==> src/rtl/axil_reg_pkg.sv <==
// Shared constants, decode record and byte-strobe merge helper for the
// AXI-Lite register bank.
package axil_reg_pkg;

   // Word slots with dedicated meaning; everything from CFG_BASE up is RW.
   localparam int CTRL_IDX    = 0;
   localparam int ERR_IDX     = 1;
   localparam int CFG_BASE    = 2;

   // Bit positions inside the CTRL and ERR words.
   localparam int START_BIT   = 0;
   localparam int ERR_CLR_BIT = 0;

   // Width of the saturating out-of-range write counter.
   localparam int ERR_CNT_W   = 8;

   // Widest data word strb_merge can handle.
   localparam int MERGE_MAX_W    = 256;
   localparam int MERGE_MAX_STRB = MERGE_MAX_W / 8;

   // Decoded view of the request currently presented on the write port.
   typedef struct packed {
      logic oor;      // upper address bits nonzero
      logic is_ctrl;  // CTRL word (start trigger)
      logic is_err;   // ERR word (W1C of error state)
      logic is_cfg;   // one of the RW configuration words
   } wr_decode_t;

   // Replace every byte of old_word whose strobe is set with the matching
   // byte of data_word. Callers zero-extend narrower words to MERGE_MAX_W.
   function automatic logic [MERGE_MAX_W-1:0] strb_merge(
      input logic [MERGE_MAX_W-1:0]    old_word,
      input logic [MERGE_MAX_W-1:0]    data_word,
      input logic [MERGE_MAX_STRB-1:0] strb
   );
      logic [MERGE_MAX_W-1:0] merged;
      merged = old_word;
      for (int b = 0; b < MERGE_MAX_STRB; b++) begin
         if (strb[b]) begin
            merged[b*8 +: 8] = data_word[b*8 +: 8];
         end
      end
      return merged;
   endfunction

endpackage

==> src/rtl/axil_reg_bank.sv <==
// Register bank behind the AXI-Lite write front end: decodes the word index,
// applies byte strobes to the RW configuration words, raises a one-cycle
// start pulse and keeps sticky/saturating out-of-range bookkeeping.
//
// Handshake: reg_wr_en is a level request held by upstream until it sees
// reg_wr_ack. A request commits on the first edge where reg_wr_en is high and
// ack_q is low; ack_q (= reg_wr_ack) is then high for exactly one cycle, and
// while it is high the still-asserted request is ignored, so each request
// commits exactly once. reg_wr_wait = reg_wr_en && !ack_q tells upstream the
// request has been seen and the ack is still pending.
module axil_reg_bank
   import axil_reg_pkg::*;
#(
   parameter int DATA_WIDTH = 32,
   parameter int ADDR_WIDTH = 40,
   parameter int STRB_WIDTH = 4,
   parameter int DEPTH      = 16
) (
   input  logic                              clk,
   input  logic                              rst,
   input  logic [ADDR_WIDTH-1:0]             reg_wr_addr,
   input  logic [DATA_WIDTH-1:0]             reg_wr_data,
   input  logic [STRB_WIDTH-1:0]             reg_wr_strb,
   input  logic                              reg_wr_en,
   output logic                              reg_wr_wait,
   output logic                              reg_wr_ack,
   output logic                              start,
   output logic [(DEPTH-2)*DATA_WIDTH-1:0]   cfg,
   output logic                              err_flag,
   output logic [7:0]                        err_count
);

   localparam int IDX_W   = $clog2(DEPTH);
   localparam int NUM_CFG = DEPTH - CFG_BASE;

   localparam logic [IDX_W-1:0] CTRL_SEL = IDX_W'(CTRL_IDX);
   localparam logic [IDX_W-1:0] ERR_SEL  = IDX_W'(ERR_IDX);
   localparam logic [IDX_W-1:0] CFG_SEL  = IDX_W'(CFG_BASE);

   logic                   ack_q;
   logic                   start_q;
   logic                   err_flag_q;
   logic [ERR_CNT_W-1:0]   err_cnt_q;
   logic [DATA_WIDTH-1:0]  cfg_q [NUM_CFG];

   logic                   commit;
   logic [IDX_W-1:0]       idx;
   logic [IDX_W-1:0]       cfg_sel;
   wr_decode_t             dec;
   logic                   start_hit;
   logic                   err_clr_hit;

   logic [DATA_WIDTH-1:0]     old_word;
   logic [DATA_WIDTH-1:0]     merged_word;
   logic [MERGE_MAX_W-1:0]    old_wide;
   logic [MERGE_MAX_W-1:0]    data_wide;
   logic [MERGE_MAX_W-1:0]    merged_wide;
   logic [MERGE_MAX_STRB-1:0] strb_wide;

   // Byte-offset bits and the unused top of the merge result carry no meaning.
   logic                   unused_bits;
   assign unused_bits = ^{reg_wr_addr[1:0], merged_wide[MERGE_MAX_W-1:DATA_WIDTH]};

   // A request commits only while no ack is outstanding.
   assign commit      = reg_wr_en && !ack_q;
   assign reg_wr_wait = reg_wr_en && !ack_q;
   assign reg_wr_ack  = ack_q;
   assign start       = start_q;
   assign err_flag    = err_flag_q;
   assign err_count   = err_cnt_q;

   assign idx     = reg_wr_addr[IDX_W+1:2];
   assign cfg_sel = idx - CFG_SEL;

   // Classify the request: out-of-range wins over any index match.
   always_comb begin
      dec         = '0;
      dec.oor     = |reg_wr_addr[ADDR_WIDTH-1:IDX_W+2];
      if (!dec.oor) begin
         dec.is_ctrl = (idx == CTRL_SEL);
         dec.is_err  = (idx == ERR_SEL);
         dec.is_cfg  = (idx >= CFG_SEL);
      end
   end

   assign start_hit   = commit && dec.is_ctrl
                        && reg_wr_strb[START_BIT/8] && reg_wr_data[START_BIT];
   assign err_clr_hit = commit && dec.is_err
                        && reg_wr_strb[ERR_CLR_BIT/8] && reg_wr_data[ERR_CLR_BIT];

   // Read-modify-write path for the addressed RW word.
   assign old_word    = cfg_q[cfg_sel];
   assign old_wide    = MERGE_MAX_W'(old_word);
   assign data_wide   = MERGE_MAX_W'(reg_wr_data);
   assign strb_wide   = MERGE_MAX_STRB'(reg_wr_strb);
   assign merged_wide = strb_merge(old_wide, data_wide, strb_wide);
   assign merged_word = merged_wide[DATA_WIDTH-1:0];

   // Ack register: high for the single cycle after each commit.
   always_ff @(posedge clk or posedge rst) begin
      if (rst) begin
         ack_q <= 1'b0;
      end else begin
         ack_q <= commit;
      end
   end

   // Self-clearing start pulse, aligned with the ack of the CTRL write.
   always_ff @(posedge clk or posedge rst) begin
      if (rst) begin
         start_q <= 1'b0;
      end else begin
         start_q <= start_hit;
      end
   end

   // Sticky error flag and saturating counter; out-of-range beats W1C.
   always_ff @(posedge clk or posedge rst) begin
      if (rst) begin
         err_flag_q <= 1'b0;
         err_cnt_q  <= '0;
      end else if (commit && dec.oor) begin
         err_flag_q <= 1'b1;
         if (err_cnt_q != '1) begin
            err_cnt_q <= err_cnt_q + 1'b1;
         end
      end else if (err_clr_hit) begin
         err_flag_q <= 1'b0;
         err_cnt_q  <= '0;
      end
   end

   // RW configuration words, byte-strobed update of the addressed slot.
   always_ff @(posedge clk or posedge rst) begin
      if (rst) begin
         for (int i = 0; i < NUM_CFG; i++) begin
            cfg_q[i] <= '0;
         end
      end else if (commit && dec.is_cfg) begin
         for (int i = 0; i < NUM_CFG; i++) begin
            if (cfg_sel == IDX_W'(i)) begin
               cfg_q[i] <= merged_word;
            end
         end
      end
   end

   // Flatten the RW words, lowest slot in the LSBs.
   for (genvar g = 0; g < NUM_CFG; g++) begin : g_cfg_out
      assign cfg[g*DATA_WIDTH +: DATA_WIDTH] = cfg_q[g];
   end

endmodule

==> config.mk <==
export PLATFORM = ihp-sg13g2
export DESIGN_NAME = axil_reg_bank
export DESIGN_NICKNAME = d
export VERILOG_FILES = /design/src/rtl/axil_reg_pkg.sv /design/src/rtl/axil_reg_bank.sv
export SDC_FILE = /design/constraint.sdc
export NUM_CORES = 1
export LEC_CHECK = 0
export BUFFER_PORTS_ARGS = -buffer_cell sg13g2_buf_2
export CAP_MARGIN = 20
export CORE_ASPECT_RATIO = 1.4
export CORE_MARGIN = 20
export CORE_UTILIZATION = 40
export DETAILED_ROUTE_END_ITERATION = 10
export RECOVER_POWER = 25
export SLEW_MARGIN = 20
export SYNTH_ARGS = -nofsm -noshare
export SYNTH_HDL_FRONTEND = slang
export SYNTH_SLANG_ARGS = --single-unit
export TNS_END_PERCENT = 1
==> constraint.sdc <==
create_clock -name clk -period 11.7 [get_ports clk]
set_input_delay 2.925 -clock clk [delete_from_list [all_inputs] [get_ports clk]]
set_output_delay 2.925 -clock clk [all_outputs]
set_load 0.03 [all_outputs]
# Word level (Yosys, flattened, before mapping)
# Cells that the tools add are included.
# totals
register_bits	459
in_bits	79
output_inout_bits	460
elab_cells	81
# op_classes
add_sub_neg	2
n_lt_le_gt_ge	2
eq_ne	16
n_mux	13
bitwise_logic	1
reduce_logical	29
# ops
op	count
$bmux W32 S4	1
$mux W32	2
$mux W8	7
$reduce_or A34 Y1	1
$reduce_and A2 Y1	15
$eq A4 B4 Y1 const B	6
$eq A4 B3 Y1 const B	4
$logic_and A1 B1 Y1	9
$add A8 B1 Y8 const B	1
$eq A4 B1 Y1 const B	2
$eq A4 B2 Y1 const B	2
$logic_not A4 Y1	2
$ne A8 B8 Y1 const B	1
$ge A5 B5 Y1 const B	1
$not A4 Y5	1
$ge A4 B2 Y1 const B	1
$sub A4 B2 Y4 const B	1
$mux W3	1
$mux W1	2
$ne A2 B1 Y1 const B	1
$reduce_bool A2 Y1	1
$logic_not A1 Y1	1

# Longest topological paths before layout
# Gate-level depths: netlist of run 1.
# logic_depth
word_depth	7
depth_mapped	12
depth_no_buf	7

# Worst setup path after synthesis of run 1
# OpenSTA, ideal clock, no wires.
# synth_timing
path_kind	input -> output
from	input reg_wr_en
to	output reg_wr_wait
t_arrival_ns	3.107
required_time_ns	8.775
setup_slack_ns	5.668
path_stages	3
path_buffers	1
cell_sequence	nand2b_1 buf_4 inv_8
# synth_between
elab_chain_cells	1
# synth_rtl
item	line	rtl
from (decl)	axil_reg_bank.sv:24	input logic reg_wr_en,
$logic_and A1 B1 Y1	axil_reg_bank.sv:66	assign reg_wr_wait = reg_wr_en && !ack_q;
to (decl)	axil_reg_bank.sv:25	output logic reg_wr_wait,
# Every way passes these cells.

# Final worst setup path of run 1
# Same ends and word-level chain as after synthesis.

==> results.txt, run 1 <==
Peak Freq: 158 MHz
Vias in the first global route: 19.2k
Maxcap violations: 0
Switch Pwr: 0.596 mW
DRC Markers: 0
Worst Hold Slack: 291 ps
Post-Place Cell Area: 0.0448 mm^2
CP max stage delay: 240 ps
Cts bufs inserted: 75
CP Launch Type: primary input
Fin. max-slew vios: 0
Crit-path cells: buf_2, nand2b_1, inv_8, buf_2
Number of gates resized after CTS: 0
Die Ht: 428 um
Worst path required time: 8780 ps
Fin crit share: 0.541
Post-synthesis cell type count: 33
Post-synthesis average cell area: 19.9 um^2
Worst-path clk slew: 20 ps
CTS Hold Buffers Added: 0
Drt first-iter violations: 1540
Setup WS post-layout: 5370 ps
Sequential cell area: 0.0225 mm^2
Worst Path Arrival: 3400 ps
Post-Syn Area: 0.0431 mm^2
Largest net degree at the start of global routing: 17
Clock Sinks: 459
Setup violations, final: 0
Initial Util: 0.403
Share of cells above drive strength 1: 0.163
Post-layout util: 0.450
IR drop worst, VDD: 1.34 mV
Skew-Pair Late Insertion Delay: 330 ps
Clock Path Buffers: 3
DP HPWL: 97300 um
Gate power share: 0.035
Root Driver: buf_16
Worst Tran Pin Value: 908 ps
Cell Int Power: 3.19 mW
Rel. slew slack: 0.638
Gr ovfl total: 0
Hold Path Class: flip-flop to flip-flop
Die Span X: 317 um
Endpoints failing hold: 0
FILL cells: 6326
Nets@finish: 2929
Number of well taps: 0
DR vias: 19.5k
Min cycle time layout: 6330 ps
CTS tree: built
Antenna diodes: 0
Largest fanout on the critical path: 6
Dpl ws: 5270 ps
GRT Total Usage: 0.113
Worst reg-to-reg setup slack: 9160 ps
RSZ-0062 raised after global routing: false
Clock group share of total power: 0.402
Pwr dens: 78.9 mW/mm^2
I/O Buffers: 536
Final GP Congestion: 0.616
Status: finished, violations left
Net Count, Synth: 2238
Flops & latches, synth: 459
Top cell by count, worst path: buf_2
IO Count: 539
Area added between synthesis and finish: 11.6%
Yosys warns: 1
Switching share of power: 0.157
Std cell rows: 102
Die area: 0.136 mm^2
DRT antenna net count: 0
Core area: 0.107 mm^2
Setup TNS: 0 ps
Area of the multi-input gates: 0.0150 mm^2
Avg Vias per Cell: 6.82
Sequential fraction of the synthesis area: 0.522
Max-fanout violation count: 1
Leak: 3980 nW
Synth Instances: 2159
CP Capture Type: output pin
Cell area after layout: 0.0481 mm^2
Drt first pass iters: 5
Critical-path top delay cell: nand2b_1
First-pass GRT wire length: 171000 um
Setup Skew: 14.3 ps
Detailed-route wire length: 121000 um
Violations in the final reports: max-fanout violations
Critical path class: primary input to output pin
Postcts setup bufs: 0
H-Tree Level Count: 4
Reg power frac: 0.563
Wire length per cell: 42.4 um
Initial antenna violation count: 1
-- cell usage in the layout (no fill, tap or decap) --
cell,netlist,routed
nand3b_1,5,5
mux4_1,9,9
a21o_1,4,4
nor4_2,7,7
mux2_1,205,205
buf_16,45,82
and2_1,13,13
or2_1,5,5
a22oi_1,85,85
a21oi_1,7,7
dfrbpq_1,459,459
nor2b_2,5,5
nand2_1,395,395
a221oi_1,1,1
and3_2,1,1
nor3_2,2,2
nor3_1,2,2
nor4_1,2,2
nand3_1,14,14
buf_1,12,584
o21ai_1,501,501
inv_8,1,1
nor2_1,7,7
buf_2,10,272
nand2b_1,32,32
nand4_1,43,43
and2_2,1,1
inv_1,15,15
nor2_2,1,1
nand2_2,93,93
nor2b_1,2,2
-- critical path: cells and delay by family --
family	cells	cell delay, ps
AND/OR/NAND/NOR	1	240
buffers and inverters	3	230
-- per-stage QoR --
stage | power [mW] | std cells
after floorplan | 2.31 | 2159
after global placement | 2.28 | 2773
after detailed placement | 2.28 | 2773
after CTS | 3.79 | 2855
after global routing | 3.86 | 2855
final | 3.79 | 2855
-- power groups by stage --
stage | registers, mW | clock network, mW | logic [mW]
5_1_grt | 2.13 | 1.58 | 0.143
6_report | 2.13 | 1.52 | 0.133
4_1_cts | 2.13 | 1.52 | 0.133
3_3_place_gp | 2.15 | 0 | 0.130
2_1_floorplan | 2.20 | 0 | 0.113
3_5_place_dp | 2.15 | 0 | 0.133
-- final timing paths --
check,start,depth (start not counted),endpoint
min,cfg[289],2,cfg[289]
min reg2reg,cfg[289],2,cfg[289]
max in group asynchronous,rst,10,cfg[416]
min in group asynchronous,rst,2,cfg[298]
max reg2reg,reg_wr_ack,9,cfg[110]
max,reg_wr_en,4,reg_wr_wait
-- metal layers --
metal	up-vias	wire, um	part of all wire	GRT usage
Metal3	696	58600	0.48	0.192
Metal4	21	5130	0.042	0.00325
Metal2	9526	57300	0.47	0.264
Metal5	-	82	0.00068	0
Metal1	9220	-	-	-
-- Yosys cell counts --
library cell / number / area share
a21o_1: 4 / 0.0012
a21oi_1: 7 / 0.0015
a221oi_1: 1 / 0.00034
a22oi_1: 85 / 0.021
and2_1: 13 / 0.0027
and2_2: 1 / 0.00025
and3_2: 1 / 0.00029
buf_1: 12 / 0.0020
buf_16: 45 / 0.047
buf_2: 10 / 0.0021
buf_4: 100 / 0.034
buf_8: 75 / 0.041
dfrbpq_1: 459 / 0.52
inv_1: 15 / 0.0019
inv_8: 1 / 0.00042
mux2_1: 205 / 0.086
mux4_1: 9 / 0.0080
nand2_1: 395 / 0.067
nand2_2: 93 / 0.024
nand2b_1: 32 / 0.0067
nand3_1: 14 / 0.0029
nand3b_1: 5 / 0.0015
nand4_1: 43 / 0.011
nor2_1: 7 / 0.0012
nor2_2: 1 / 0.00025
nor2b_1: 2 / 0.00042
nor2b_2: 5 / 0.0015
nor3_1: 2 / 0.00042
nor3_2: 2 / 0.00076
nor4_1: 2 / 0.00051
nor4_2: 7 / 0.0035
o21ai_1: 501 / 0.11
or2_1: 5 / 0.0011
-- flip-flops by register name, summed over array words and instances (netlist names) --
| name | cells |
|---|---|
| cfg | 448 |
| err_count | 8 |
| err_flag | 1 |
| reg_wr_ack | 1 |
| start | 1 |
-- kinds of logic after synthesis --
family          after synthesis  synth area share
flops                       459             0.522
mux                         214            0.0943
buf+inv                     258             0.129
simple gates                630             0.125
compound gates              598             0.130
-- area by class of cell --
cell class | count | area share
Multi-Input combinational cell | 1442 | 0.313
Clock buffer | 82 | 0.0774
Sequential cell | 459 | 0.468
Timing Repair Buffer | 856 | 0.140
Inverter | 16 | 0.00208
No activity file was read; power rests on OpenSTA's default activity.
==> run 2: changes to the inputs <==
Clock period 11.7 ns to 5.9 ns, I/O delays scaled along.
==> run 2 against run 1 <==
Against the previous run:
- the run still ends with max-fanout violations unresolved
- count of clock-buffer cells in the layout unchanged
- wire length about the same
- utilization rose by 0.35 points
- first-iteration DRC count down 12%
- clock power is 98% higher
- largest power group unchanged
- combinational power up 99%
- cell area grew 0.78%
- clock skew up 6.4 ps
- cell count is 0.70% higher
- total power is 98% higher
- via count down 0.94%
==> results.txt, run 2 (same netlist as run 1, synthesis figures left out) <==
Endpoints failing hold: 0
H-Tree Level Count: 4
Hold Path Class: flip-flop to flip-flop
Die Span X: 317 um
Die area: 0.136 mm^2
Vias in the first global route: 19.2k
Skew-Pair Late Insertion Delay: 330 ps
Gr ovfl total: 0
Wl on Metal2: 58000 um
Drt first-iter violations: 1356
Leak: 3970 nW
DRT antenna net count: 0
Maxcap violations: 0
RSZ-0062 raised after global routing: false
Setup Skew: 20.7 ps
DP HPWL: 97800 um
Cell Int Power: 6.33 mW
Pwr dens: 155 mW/mm^2
Peak Freq: 256 MHz
Switching share of power: 0.156
Postcts setup bufs: 0
Largest net degree at the start of global routing: 17
Initial Util: 0.403
Largest fanout on the critical path: 8
Worst path required time: 6100 ps
Finished Layout Cells: 2875
CTS Hold Buffers Added: 0
Rel. slew slack: 0.658
Reg power frac: 0.564
I/O Buffers: 536
Hold depth: 2
Share of cells above drive strength 1: 0.204
Gate power share: 0.035
Cts bufs inserted: 75
Avg Vias per Cell: 6.71
Worst Tran Pin Value: 858 ps
Number of well taps: 0
R2r worst-path depth: 9
CP Capture Type: flip-flop
Number of gates resized after CTS: 0
First-pass GRT wire length: 170000 um
Fin. max-slew vios: 0
Critical path class: primary input to flip-flop
Std cell rows: 102
Detailed-route wire length: 121000 um
CTS tree: built
Clock Path Buffers: 3
Setup violations, final: 0
Min cycle time layout: 3910 ps
Clock group share of total power: 0.401
Switch Pwr: 1.17 mW
Worst reg-to-reg setup slack: 3420 ps
Violations in the final reports: max-fanout violations
Reg2reg end: cfg[99]
Drt first pass iters: 5
Hold Startpoint: cfg[376]
DR vias: 19.3k
Nets@finish: 2949
Overall power: 7.50 mW
Metal3 wire length: 58800 um
Area added between synthesis and finish: 12.4%
Core area: 0.107 mm^2
Root Driver: buf_16
Setup TNS: 0 ps
Antenna diodes: 0
CP Launch Type: primary input
Commonest non-fill, non-tap cell in the layout: o21ai_1
IO Count: 539
Wire length per cell: 42.1 um
GRT Total Usage: 0.113
DRC Markers: 0
Fin crit share: 0.662
Status: finished, violations left
IR drop worst, VDD: 7.18 mV
Metal4 routed WL: 4240 um
Max-fanout violation count: 1
Hold endpoint: cfg[376]
Most frequent cells in the layout: o21ai_1 (501), buf_1 (483), dfrbpq_1 (459)
Worst-path clk slew: 30 ps
Clock Sinks: 459
RR Startpoint: reg_wr_ack
Max reg flops: 448
Placed Cells: 2793
Worst Path Arrival: 4110 ps
Initial antenna violation count: 1
Final GP Congestion: 0.618
Die Ht: 428 um
-- run 2: cell count changes in the layout (fill, tap and decap cells not counted) --
cell,delta
buf_1,-101
buf_2,+119
buf_4,+2
-- run 2: stage by stage --
stage                     instance area [um^2]   util  hold slack, ps  setup slack [ps]
after floorplan                          43100      -             352               335
after global routing                     48400  0.454             306              1870
after global placement                   45000  0.421             283              1680
final                                    48400  0.454             287              1990
after CTS                                48700  0.456             294              2000
after detailed placement                 45000  0.421             287              1650
-- run 2: layout make-up --
type | count | area (um^2)
Clock buffer | 82 | 3720
Fill cell | 6272 | 58400
Inverter | 16 | 99.8
Multi-Input combinational cell | 1442 | 15000
Sequential cell | 459 | 22500
Timing Repair Buffer | 876 | 7080
-- run 2: worst max path at each step --
stage	depth (start not counted)	to	startpoint	slack, ps
floorplan	1	cfg[0]	rst	330
global placement	11	cfg[37]	reg_wr_addr[3]	1680
detailed placement	11	cfg[34]	reg_wr_addr[3]	1650
CTS	10	cfg[34]	reg_wr_addr[3]	2000
global route	10	cfg[34]	reg_wr_addr[3]	1870
finish	11	cfg[34]	reg_wr_addr[3]	1990
-- run 2: layer usage --
layer | up-vias | GRT usage | share of wire
Metal1 | 9281 | - | -
Metal2 | 9408 | 0.260 | 0.48
Metal3 | 583 | 0.196 | 0.49
Metal4 | 8 | 0.00109 | 0.035
Metal5 | - | 0 | 0.00046
-- run 2: power by group through the flow --
stage | sequential (mW) | combinational (mW) | clock [mW]
global route | 4.23 | 0.285 | 3.12
CTS | 4.23 | 0.265 | 3.01
floorplan | 4.31 | 0.223 | 0
finish | 4.23 | 0.265 | 3.01
detailed placement | 4.26 | 0.264 | 0
global placement | 4.26 | 0.260 | 0
-- run 2: critical path, cell delays in order --
cell and delay (ps):
buf_2 210, buf_1 240, nor2b_2 190, and2_1 230, buf_1 270, nand4_1 640, buf_1 270, buf_1 200
buf_1 220, nand2_1 90, o21ai_1 60
